===== config.mk =====
export PLATFORM = ihp-sg13g2
export DESIGN_NAME = mips_mc_control
export DESIGN_NICKNAME = d
export VERILOG_FILES = /design/src/rtl/mips_pkg.sv /design/src/rtl/alu_decoder.sv /design/src/rtl/mips_mc_control.sv
export SDC_FILE = /design/constraint.sdc
export NUM_CORES = 1
export LEC_CHECK = 0
export ABC_AREA = 1
export BUFFER_PORTS_ARGS = -buffer_cell sg13g2_buf_2
export CORE_AREA = 18 18 81 84
export DETAILED_ROUTE_END_ITERATION = 10
export DIE_AREA = 0 0 99 102
export GPL_TIMING_DRIVEN = 0
export PLACE_DENSITY_LB_ADDON = 0.2
export SLEW_MARGIN = 0
export SYNTH_ARGS = -nofsm -noshare
export SYNTH_HDL_FRONTEND = slang
export SYNTH_SLANG_ARGS = --single-unit

===== constraint.sdc =====
create_clock -name clk -period 2 [get_ports clk]
set_input_delay 0.2 -clock clk [delete_from_list [all_inputs] [get_ports clk]]
set_output_delay 0.2 -clock clk [all_outputs]
set_load 0.01 [all_outputs]

===== src/rtl/mips_pkg.sv =====
// Shared types and constants for the multicycle MIPS control path:
// FSM state encoding, opcode/funct fields and ALU operation codes.
package mips_pkg;

  typedef enum logic [3:0] {
    S_FETCH    = 4'd0,
    S_DECODE   = 4'd1,
    S_MEMADR   = 4'd2,
    S_MEMREAD  = 4'd3,
    S_MEMWB    = 4'd4,
    S_MEMWRITE = 4'd5,
    S_EXECUTE  = 4'd6,
    S_ALUWB    = 4'd7,
    S_BRANCH   = 4'd8,
    S_ADDIEXEC = 4'd9,
    S_ADDIWB   = 4'd10,
    S_JUMP     = 4'd11
  } state_t;

  localparam logic [5:0] OP_RTYPE = 6'b000000;
  localparam logic [5:0] OP_LW    = 6'b100011;
  localparam logic [5:0] OP_SW    = 6'b101011;
  localparam logic [5:0] OP_BEQ   = 6'b000100;
  localparam logic [5:0] OP_ADDI  = 6'b001000;
  localparam logic [5:0] OP_J     = 6'b000010;

  localparam logic [5:0] FUNCT_ADD = 6'b100000;
  localparam logic [5:0] FUNCT_SUB = 6'b100010;
  localparam logic [5:0] FUNCT_AND = 6'b100100;
  localparam logic [5:0] FUNCT_OR  = 6'b100101;
  localparam logic [5:0] FUNCT_XOR = 6'b100110;

  localparam logic [3:0] ALU_NOTA = 4'b0000;
  localparam logic [3:0] ALU_NOTB = 4'b0001;
  localparam logic [3:0] ALU_ADD  = 4'b0010;
  localparam logic [3:0] ALU_SUB  = 4'b0110;
  localparam logic [3:0] ALU_AND  = 4'b0011;
  localparam logic [3:0] ALU_OR   = 4'b0100;
  localparam logic [3:0] ALU_XOR  = 4'b0101;

  localparam logic [1:0] ALUOP_ADD   = 2'b00;
  localparam logic [1:0] ALUOP_SUB   = 2'b01;
  localparam logic [1:0] ALUOP_FUNCT = 2'b10;

endpackage


===== src/rtl/alu_decoder.sv =====
// Combinational ALU decode: maps ALUOp (and Funct for R-type) to ALUControl.
module alu_decoder
  import mips_pkg::*;
(
  input  logic [1:0] i_alu_op,
  input  logic [5:0] i_funct,
  output logic [3:0] o_alu_control
);

  // ALUOp/Funct to ALU operation select
  always_comb begin
    o_alu_control = ALU_ADD;
    case (i_alu_op)
      ALUOP_ADD: o_alu_control = ALU_ADD;
      ALUOP_SUB: o_alu_control = ALU_SUB;
      ALUOP_FUNCT: begin
        case (i_funct)
          FUNCT_ADD: o_alu_control = ALU_ADD;
          FUNCT_SUB: o_alu_control = ALU_SUB;
          FUNCT_AND: o_alu_control = ALU_AND;
          FUNCT_OR:  o_alu_control = ALU_OR;
          FUNCT_XOR: o_alu_control = ALU_XOR;
          default:   o_alu_control = ALU_ADD;
        endcase
      end
      default: o_alu_control = ALU_ADD;
    endcase
  end

endmodule


===== src/rtl/mips_mc_control.sv =====
// Multicycle MIPS control FSM: Moore control outputs decoded from State,
// with PCEn combining the unconditional PC write and the taken-branch term.
module mips_mc_control
  import mips_pkg::*;
(
  input  logic       clk,
  input  logic       reset,
  input  logic [5:0] Op,
  input  logic [5:0] Funct,
  input  logic       Zero,
  output logic       IorD,
  output logic       MemWrite,
  output logic       IRWrite,
  output logic       RegDst,
  output logic       MemtoReg,
  output logic       RegWrite,
  output logic       ALUSrcA,
  output logic [1:0] ALUSrcB,
  output logic [3:0] ALUControl,
  output logic [1:0] PCSrc,
  output logic       PCEn,
  output logic [3:0] State
);

  state_t     r_state;
  state_t     w_next;
  logic       w_pcwrite;
  logic       w_branch;
  logic       w_illegal;
  logic [1:0] w_alu_op;
  logic [3:0] w_alu_ctrl;

  // State register
  always_ff @(posedge clk or posedge reset) begin
    if (reset) begin
      r_state <= S_FETCH;
    end else begin
      r_state <= w_next;
    end
  end

  // Next-state and Moore output decode
  always_comb begin
    w_next    = S_FETCH;
    IorD      = 1'b0;
    MemWrite  = 1'b0;
    IRWrite   = 1'b0;
    RegDst    = 1'b0;
    MemtoReg  = 1'b0;
    RegWrite  = 1'b0;
    ALUSrcA   = 1'b0;
    ALUSrcB   = 2'b00;
    PCSrc     = 2'b00;
    w_alu_op  = ALUOP_ADD;
    w_pcwrite = 1'b0;
    w_branch  = 1'b0;
    w_illegal = 1'b0;
    case (r_state)
      S_FETCH: begin
        ALUSrcB   = 2'b01;
        IRWrite   = 1'b1;
        w_pcwrite = 1'b1;
        w_next    = S_DECODE;
      end
      S_DECODE: begin
        ALUSrcB = 2'b11;
        case (Op)
          OP_LW, OP_SW: w_next = S_MEMADR;
          OP_RTYPE:     w_next = S_EXECUTE;
          OP_BEQ:       w_next = S_BRANCH;
          OP_ADDI:      w_next = S_ADDIEXEC;
          OP_J:         w_next = S_JUMP;
          default:      w_next = S_FETCH;
        endcase
      end
      S_MEMADR: begin
        ALUSrcA = 1'b1;
        ALUSrcB = 2'b10;
        w_next  = (Op == OP_LW) ? S_MEMREAD : S_MEMWRITE;
      end
      S_MEMREAD: begin
        IorD   = 1'b1;
        w_next = S_MEMWB;
      end
      S_MEMWB: begin
        MemtoReg = 1'b1;
        RegWrite = 1'b1;
      end
      S_MEMWRITE: begin
        IorD     = 1'b1;
        MemWrite = 1'b1;
      end
      S_EXECUTE: begin
        ALUSrcA  = 1'b1;
        w_alu_op = ALUOP_FUNCT;
        w_next   = S_ALUWB;
      end
      S_ALUWB: begin
        RegDst   = 1'b1;
        RegWrite = 1'b1;
      end
      S_BRANCH: begin
        ALUSrcA  = 1'b1;
        w_alu_op = ALUOP_SUB;
        PCSrc    = 2'b01;
        w_branch = 1'b1;
      end
      S_ADDIEXEC: begin
        ALUSrcA = 1'b1;
        ALUSrcB = 2'b10;
        w_next  = S_ADDIWB;
      end
      S_ADDIWB: begin
        RegWrite = 1'b1;
      end
      S_JUMP: begin
        PCSrc     = 2'b10;
        w_pcwrite = 1'b1;
      end
      default: begin
        w_illegal = 1'b1;
        w_next    = S_FETCH;
      end
    endcase
  end

  alu_decoder u_alu_decoder (
    .i_alu_op      (w_alu_op),
    .i_funct       (Funct),
    .o_alu_control (w_alu_ctrl)
  );

  // An unused encoding must present an all-zero ALUControl as well
  assign ALUControl = w_illegal ? 4'b0000 : w_alu_ctrl;
  assign PCEn       = w_pcwrite | (w_branch & Zero);
  assign State      = r_state;

endmodule

==> results of run 1 <==
[routing by layer]
layer / part of all wire, % / vias to the layer above / global-route usage [%]
Metal1: - / 353 / -
Metal2: 55 / 255 / 9.07
Metal3: 45 / 0 / 5.31
Metal4: 0 / 0 / 0
Metal5: 0 / - / 0
[logic make-up after synthesis]
logic type / Yosys count / share of synthesized area (%)
buffers and inverters: 19 / 14.3
flip-flops: 4 / 21.8
AO/OA/AOI/OAI: 7 / 7.06
AND/OR/NAND/NOR: 59 / 56.0
other: 1 / 0.806
[power by group]
| group | total [mW] | internal [mW] | switching, mW |
|---|---|---|---|
| Sequential | 0.157 | 0.135 | 0.0220 |
| Combinational | 0.197 | 0.0844 | 0.113 |
| Clock | 0.0483 | 0.0292 | 0.0189 |
[per-stage QoR]
step | cells | instance area (um2) | total power [mW] | hold WS (ns) | worst slack, ns
finish | 126 | 1230 | 0.402 | 0.301 | 0.815
global route | 126 | 1230 | 0.438 | 0.311 | 0.681
CTS | 126 | 1230 | 0.409 | 0.301 | 0.790
detailed placement | 123 | 1200 | 0.359 | 0.440 | 0.943
global placement | 123 | 1200 | 0.359 | 0.439 | 0.966
floorplan | 90 | 900 | 0.262 | 0.340 | 1.07
[final cells by class]
cell class / count / area [um2]
fillers: 300 / 2780
clock buffers: 3 / 27.2
repair buffers: 33 / 299
tie cells: 1 / 7.26
flip-flops and latches: 4 / 196
plain buffers: 1 / 7.26
inverters: 18 / 122
multi-input cells: 66 / 568
[critical path, cell delays in order, from the launching register on]
cell,delay [ns]
dfrbpq_1,0.28
inv_8,0.05
nor2_1,0.07
inv_2,0.08
nor2_2,0.10
inv_1,0.05
nor3_1,0.11
buf_2,0.11
[worst max-delay path by stage]
stage | startpoint | endpoint | slack [ns]
floorplan | State[2]$_DFF_PP0_ | RegWrite | 1.07
global placement | State[1]$_DFF_PP0_ | ALUControl[0] | 0.97
detailed placement | State[1]$_DFF_PP0_ | ALUControl[0] | 0.94
CTS | State[1]$_DFF_PP0_ | ALUControl[0] | 0.79
global route | State[1]$_DFF_PP0_ | ALUControl[0] | 0.68
finish | State[1]$_DFF_PP0_ | ALUControl[0] | 0.81
[layout by cell type (no fill, tap or decap)]
master	n
a21oi_1	4
buf_1	1
buf_2	36
dfrbpq_1	4
inv_1	13
inv_2	3
inv_4	1
inv_8	1
nand2_1	14
nand2_2	2
nand2b_1	7
nand3_1	5
nand4_1	3
nor2_1	16
nor2_2	4
nor3_1	7
nor3_2	1
o21ai_1	3
tielo	1
==> results.json, run 1 <==
{
  "drt-total-wl_um": 2460,
  "r2r_slack_ns": 1.13,
  "boundaryPins": 35,
  "synth_seq_cells": 4,
  "hp-class": "input pin to flop",
  "cts-root-buf": "buf_2",
  "gp_congestion": 0.510,
  "cts.clk_slew.worst_paths_ns": 0.03,
  "cts_buffer_depth": 2,
  "postRouteAntennaNets": 0,
  "syn-num-nets": 105,
  "synth_top_area_share_pct": 21.8,
  "setup-tns-final_ns": 0,
  "grtUsageTotal_pct": 3.50,
  "dieWidth_um": 99,
  "yosysUniqueCellTypes": 18,
  "cap_violations": 0,
  "area_growth_pct": 36.3,
  "syn_inst": 90,
  "largest_register_ffs": 4,
  "drv_fanout": 0,
  "max_slew_margin_pct": 92.8,
  "cp_max_fo": 5,
  "yosysWarnings": 1,
  "period_share_pct": 59.3,
  "p_leak_nw": 175,
  "io_buffers": 33,
  "worst_pin_slew_ns": 0.180,
  "crit_arrival_ns": 0.99,
  "synth.avg_cell_area_um2": 10.0,
  "fin_skew_ns": 0.00139,
  "drc": 0,
  "min_from": "Op[3]",
  "vias_per_cell": 4.83,
  "cts_tree": "done",
  "power.density_nw_per_um2": 328,
  "fin_nets": 143,
  "num_antenna_cells": 0,
  "cts_setup_buffers": 0,
  "wl_metal3_um": 1110,
  "crit_path_end_kind": "output pin",
  "core-area_um2": 4010,
  "crit_required_ns": 1.80,
  "die_y_um": 102,
  "initial_core_util_pct": 22.4,
  "grt_pass1_wl_um": 4020,
  "r2r_cells": 7,
  "clk_latency_ns": 0.13,
  "die_area_um2": 10100,
  "netlist_top_cells_count": "nor2_1 (16), nand2_1 (14), inv_1 (13)",
  "r2r_end": "State[3]$_DFF_PP0_",
  "ir_drop_mv": 4.56,
  "drv_slew": 0,
  "yosysMostFrequentCell": "nor2_1",
  "holdPathStages": 3,
  "netlist_area_um2": 900,
  "grt_setup_unrepaired": "no",
  "setup_viol": 0,
  "clock-sinks": 4,
  "start_kind": "flop",
  "yosys-top-cells-area": "dfrbpq_1 (22%), nor2_1 (13%), nand2_1 (11%)",
  "status": "finished clean",
  "max_freq_ghz": 0.844,
  "ctsHoldBuffers": 0,
  "metal2_length_um": 1350,
  "r2r-start": "State[1]$_DFF_PP0_",
  "drive_above_1_share_pct": 38.1,
  "utilization_pct": 30.6,
  "wl_metal4_um": 0,
  "antenna_found_initial": 0,
  "drt_pass1_iterations": 2,
  "period_needed_ns": 1.19,
  "yosysTopAreaCell": "dfrbpq_1",
  "min_to": "State[2]$_DFF_PP0_",
  "cts.htree.levels": 1,
  "detail_route.wl_per_cell_um": 19.5,
  "cts_made_buffers": 3,
  "timing.final.hold_violations": 0,
  "ctsResizeCount": 0,
  "crit_type": "flop to output pin",
  "grt_max_degree": 8,
  "synthFlopType": "dfrbpq_1",
  "rows": 17,
  "yosysSeqAreaShare_pct": 21.8,
  "hpwl_um": 2180,
  "grt_pass1_vias": 651,
  "well_tap_count": 0,
  "drtIter0Drc": 25,
  "overflow": 0,
  "dr_total_vias": 608
}
(Power assumes the default switching activity.)
==> run 2: changes to the inputs <==
==> constraint.sdc (replaced) <==
create_clock -name clk -period 1.1 [get_ports clk]
set_input_delay 0.11 -clock clk [delete_from_list [all_inputs] [get_ports clk]]
set_output_delay 0.11 -clock clk [all_outputs]
set_load 0.01 [all_outputs]
==> run 2 against run 1 <==
Net effect: via count grew 3.8%; sequential share of layout area is essentially flat; clock-buffer cell count is the same; global-route usage is the same; total power grew 86%; cell count grew 3.2%; clock power grew 82%; register-to-register slack lost 0.85 ns; critical path depth is the same; hold slack lost 0.088 ns; largest cell class unchanged.
==> results.json, run 2 (synthesis gave the netlist of run 1 again) <==
{
  "status": "finished clean",
  "p_leak_nw": 172,
  "cp_slowest_cell": "dfrbpq_2",
  "worst_pin_slew_ns": 0.139,
  "setup_viol": 0,
  "start_kind": "flop",
  "period_share_pct": 89.0,
  "fin_nets": 147,
  "grt_max_degree": 8,
  "boundaryPins": 35,
  "hp-class": "input pin to flop",
  "fin_skew_ns": 0.00139,
  "drtIter0Drc": 31,
  "max_slew_margin_pct": 94.4,
  "hpwl_um": 2180,
  "postRouteAntennaNets": 0,
  "drv_slew": 0,
  "cts_tree": "done",
  "ir_drop_mv": 8.30,
  "cp_max_fo": 5,
  "crit_arrival_ns": 0.87,
  "detail_route.wl_per_cell_um": 19.3,
  "io_buffers": 33,
  "clock-sinks": 4,
  "cp_common_cell": "a21oi_1",
  "final_common_cell": "buf_2",
  "vias_per_cell": 4.85,
  "clk_latency_ns": 0.13,
  "largest_register_ffs": 4,
  "ctsHoldBuffers": 0,
  "final_cell_mix": "buf_2 (36), nor2_1 (15), nand2_1 (14)",
  "drv_fanout": 0,
  "grtUsageTotal_pct": 3.50,
  "cap_violations": 0,
  "setup-tns-final_ns": 0,
  "fin_hold_ws_ns": 0.212,
  "die_area_um2": 10100,
  "crit_path_end_kind": "output pin",
  "crit_chain": "inv_8 > nor2_1 > inv_2 > a21oi_1 > a21oi_1 > nand2b_1 > buf_2",
  "drc": 0,
  "area_growth_pct": 41.7,
  "gp_congestion": 0.510,
  "initial_core_util_pct": 22.4,
  "rows": 17,
  "cpPeakStageDelay_ns": 0.23,
  "fillers": 300,
  "overflow": 0,
  "cts.htree.levels": 1,
  "max_freq_ghz": 1.02,
  "cts_made_buffers": 3,
  "dp_slack_ns": 0.133,
  "well_tap_count": 0,
  "drt-total-wl_um": 2520,
  "period_needed_ns": 0.979,
  "cts-root-buf": "buf_2",
  "grt_setup_unrepaired": "no",
  "core-area_um2": 4010,
  "timing.final.hold_violations": 0,
  "grt_pass1_vias": 651,
  "cts.clk_slew.worst_paths_ns": 0.03,
  "drt_pass1_iterations": 4,
  "power.density_nw_per_um2": 586,
  "antenna_found_initial": 0,
  "dieWidth_um": 99,
  "crit_required_ns": 0.99,
  "cts_buffer_depth": 2,
  "dr_total_vias": 631,
  "crit_type": "flop to output pin",
  "die_y_um": 102,
  "setup_ws_ns": 0.121,
  "grt_pass1_wl_um": 4020,
  "drive_above_1_share_pct": 42.3,
  "num_antenna_cells": 0
}
==> run 2: routing by layer <==
layer,wire length [um],GRT usage (%)
Metal4,5,0
Metal2,1400,9.07
Metal5,0,0
Metal3,1110,5.31
==> run 2: where the power goes <==
| part | switching, mW | internal [mW] | total (mW) |
|---|---|---|---|
| Combinational | 0.209 | 0.158 | 0.367 |
| Clock | 0.0345 | 0.0531 | 0.0877 |
| Sequential | 0.0403 | 0.252 | 0.292 |
| Total | 0.284 | 0.463 | 0.747 |
==> run 2: timing repair <==
| item | 4_1_cts | 5_1_grt |
|---|---|---|
| endpoints found under the setup margin | 1 | 6 |
| pin swaps | 0 | 1 |
| setup buffers | 0 | 4 |
| resized for setup | 1 | 6 |
==> run 2: path summary, 6_finish.rpt <==
kind,from,endpoint,slack (ns),cells after the start
max in group asynchronous,reset,State[2]$_DFF_PP0_,0.84,2
worst max register to register,State[0]$_DFF_PP0_,State[3]$_DFF_PP0_,0.28,6
worst min-delay path,Op[3],State[2]$_DFF_PP0_,0.21,3
min in group asynchronous,reset,State[3]$_DFF_PP0_,0.24,2
worst max-delay path,State[1]$_DFF_PP0_,ALUControl[1],0.12,7
worst min register to register,State[3]$_DFF_PP0_,State[1]$_DFF_PP0_,0.43,3
==> run 2: final cells by class <==
type	instances	area, um2	area share, %
plain buffers	1	7.26	0.569
tie cells	1	7.26	0.569
inverters	18	123	9.67
flip-flops and latches	4	203	15.9
multi-input cells	66	579	45.4
repair buffers	37	328	25.7
clock buffers	3	27.2	2.13
==> run 2: critical path, delay by kind of cell, from the launching register on <==
| family | cells | cell delay [ns] |
|---|---|---|
| AND/OR/NAND/NOR | 2 | 0.16 |
| AO/OA/AOI/OAI | 2 | 0.15 |
| flip-flops | 1 | 0.23 |
| buffers and inverters | 3 | 0.20 |
==> run 2: stage by stage <==
step | cells | utilization [%] | total power, mW | area [um2]
after floorplan | 90 | - | 0.477 | 900
after global placement | 123 | 29.9 | 0.654 | 1200
after detailed placement | 123 | 29.9 | 0.653 | 1200
after CTS | 126 | 30.6 | 0.744 | 1230
after global routing | 130 | 31.8 | 0.814 | 1280
final | 130 | 31.8 | 0.747 | 1280
==> run 3: changes to the inputs <==
--- a/config.mk
+++ b/config.mk
@@ -15,4 +15,5 @@
 export SLEW_MARGIN = 0
 export SYNTH_ARGS = -nofsm -noshare
 export SYNTH_HDL_FRONTEND = slang
+export SYNTH_HIERARCHICAL = 1
 export SYNTH_SLANG_ARGS = --single-unit
==> run 3 against run 2 <==
Net effect: global-route usage increased by 0.11 points; non-clock buffer count increased by 14; highest routed layer unchanged; critical path depth increased by 4; critical endpoint is now ALUControl[2]; sequential share of layout area decreased by 2.5 points; the run now ends with setup timing unresolved; sequential power decreased by 5%.
==> results.json, run 3 <==
{
  "postRouteAntennaNets": 0,
  "synthFlopType": "dfrbpq_1",
  "crit_type": "flop to output pin",
  "clk_latency_ns": 0.14,
  "p_leak_nw": 161,
  "detail_route.wl_per_cell_um": 18.6,
  "synth_seq_cells": 4,
  "period_share_pct": 104,
  "violations": "setup timing",
  "cts_tree": "done",
  "cts_made_buffers": 3,
  "drt-total-wl_um": 2790,
  "syn-num-nets": 112,
  "cts_buffer_depth": 2,
  "drv_fanout": 0,
  "cts.clk_slew.worst_paths_ns": 0.03,
  "initial_core_util_pct": 25.5,
  "r2r_cells": 7,
  "drtIter0Drc": 28,
  "top_layer": "Metal4",
  "metal2_length_um": 1580,
  "num_antenna_cells": 0,
  "boundaryPins": 35,
  "max_freq_ghz": 0.874,
  "overflow": 0,
  "dieWidth_um": 99,
  "netlist_area_um2": 1020,
  "cts.htree.levels": 1,
  "yosysTopAreaCell": "dfrbpq_1",
  "grt_pass1_vias": 700,
  "netlist_top_cells_count": "nand2_1 (18), nor2_1 (12), nor2_2 (9)",
  "fillers": 289,
  "fin_skew_ns": 0.00161,
  "max_slew_margin_pct": 94.3,
  "fin_nets": 167,
  "wl_metal3_um": 1210,
  "r2r-start": "State[0]$_DFF_PP0_",
  "area_growth_pct": 48.5,
  "start_kind": "flop",
  "grt_setup_unrepaired": "yes",
  "cts-root-buf": "buf_2",
  "yosysWarnings": 4,
  "cap_violations": 0,
  "crit_required_ns": 0.99,
  "die_y_um": 102,
  "dr_total_vias": 702,
  "gp_congestion": 0.490,
  "drc": 0,
  "rows": 17,
  "setup_ws_ns": -0.0441,
  "io_buffers": 33,
  "yosysMostFrequentCell": "nand2_1",
  "worst_pin_slew_ns": 0.144,
  "clock-sinks": 4,
  "drv_slew": 0,
  "cp_max_fo": 4,
  "drive_above_1_share_pct": 47.3,
  "timing.final.hold_violations": 0,
  "period_needed_ns": 1.14,
  "final_cells": 150,
  "antenna_found_initial": 0,
  "crit_path_end_kind": "output pin",
  "final_cell_mix": "buf_2 (37), nand2_1 (18), buf_1 (16)",
  "status": "finished, violations left",
  "design_power_total_mw": 0.880,
  "vias_per_cell": 4.68,
  "power.density_nw_per_um2": 580,
  "yosysSeqAreaShare_pct": 19.2,
  "r2r_slack_ns": 0.14,
  "setup_viol": 4,
  "synth.avg_cell_area_um2": 10.5,
  "ctsHoldBuffers": 0,
  "wl_metal4_um": 3,
  "syn_inst": 97,
  "grtUsageTotal_pct": 3.62,
  "core-area_um2": 4010,
  "hpwl_um": 2200,
  "well_tap_count": 0,
  "dp.cells": 130,
  "largest_register_ffs": 4,
  "crit_arrival_ns": 1.03,
  "r2r_end": "State[3]$_DFF_PP0_",
  "yosys-top-cells-area": "dfrbpq_1 (19%), nand2_1 (13%), nor2_2 (9.6%)",
  "drt_pass1_iterations": 2,
  "ir_drop_mv": 5.85,
  "grt_max_degree": 7,
  "hp-class": "input pin to async pin",
  "final_common_cell": "buf_2",
  "setup-tns-final_ns": -0.0677,
  "synth_top_area_share_pct": 19.2,
  "yosysUniqueCellTypes": 24,
  "grt_pass1_wl_um": 4100,
  "die_area_um2": 10100,
  "utilization_pct": 37.8
}
## run 3: cell types whose count changed after synthesis, sizes merged, moves of 4 or more
| cell | delta |
|---|---|
| and2 | +4 |
| inv | -4 |
| nand2 | +7 |
| nor2b | +6 |
| nor3 | -4 |
## run 3: worst max path at each step
stage                                  start             to
after detailed placement  State[1]$_DFF_PP0_  ALUControl[2]
after floorplan           State[2]$_DFF_PP0_  ALUControl[2]
after global routing      State[2]$_DFF_PP0_  ALUControl[2]
after CTS                 State[1]$_DFF_PP0_  ALUControl[2]
final                     State[2]$_DFF_PP0_  ALUControl[2]
after global placement    State[1]$_DFF_PP0_  ALUControl[2]
## run 3: cell families after synthesis
family          after synthesis  share of synthesized area (%)
simple gates                 70                           62.0
buf+inv                      16                           11.2
compound gates                4                           4.09
flops                         4                           19.2
xor+xnor                      2                           2.84
other cells                   1                          0.710
## run 3: area by class of cell
class	instances	area, um2	area share (%)
buffer	2	14.5	0.957
clock buffer	3	27.2	1.79
inverter	14	102	6.70
multi-input combinational	76	715	47.1
sequential	4	203	13.4
tie	1	7.26	0.478
timing repair buffer	50	448	29.5
## run 3: layer usage
| metal | GRT usage (%) | vias up |
|---|---|---|
| Metal1 | - | 403 |
| Metal3 | 5.09 | 2 |
| Metal5 | 0 | - |
| Metal2 | 9.87 | 297 |
| Metal4 | 0 | 0 |
## run 3: metrics by stage
stage	cell area [um2]	hold WS (ns)	worst slack (ns)
global placement	1320	0.383	-0.0490
global route	1520	0.245	-0.136
floorplan	1020	0.275	0.124
CTS	1440	0.242	-0.0525
finish	1520	0.240	-0.0441
detailed placement	1320	0.385	-0.0185
## run 3: repair_timing
action                                  4_1_cts  5_1_grt
endpoints found under the setup margin        3        7
pin swaps                                     6        8
setup buffers                                12        8
gates resized for setup                       4        5
## run 3: report_power, final
| group | internal (mW) | total [mW] | switching [mW] |
|---|---|---|---|
| registers | 0.251 | 0.276 | 0.0249 |
| clock network | 0.0531 | 0.0884 | 0.0351 |
| logic | 0.236 | 0.516 | 0.281 |
## run 3: worst max-delay path, stage by stage, from the launching register on
cell and delay (ns):
dfrbpq_2 0.21, inv_4 0.04, nand2_2 0.06, nor2_2 0.08, inv_2 0.04, nor2_2 0.07, buf_1 0.08, nand2b_1 0.05
nor2b_1 0.07, nand2_1 0.04, and2_1 0.09, buf_2 0.08
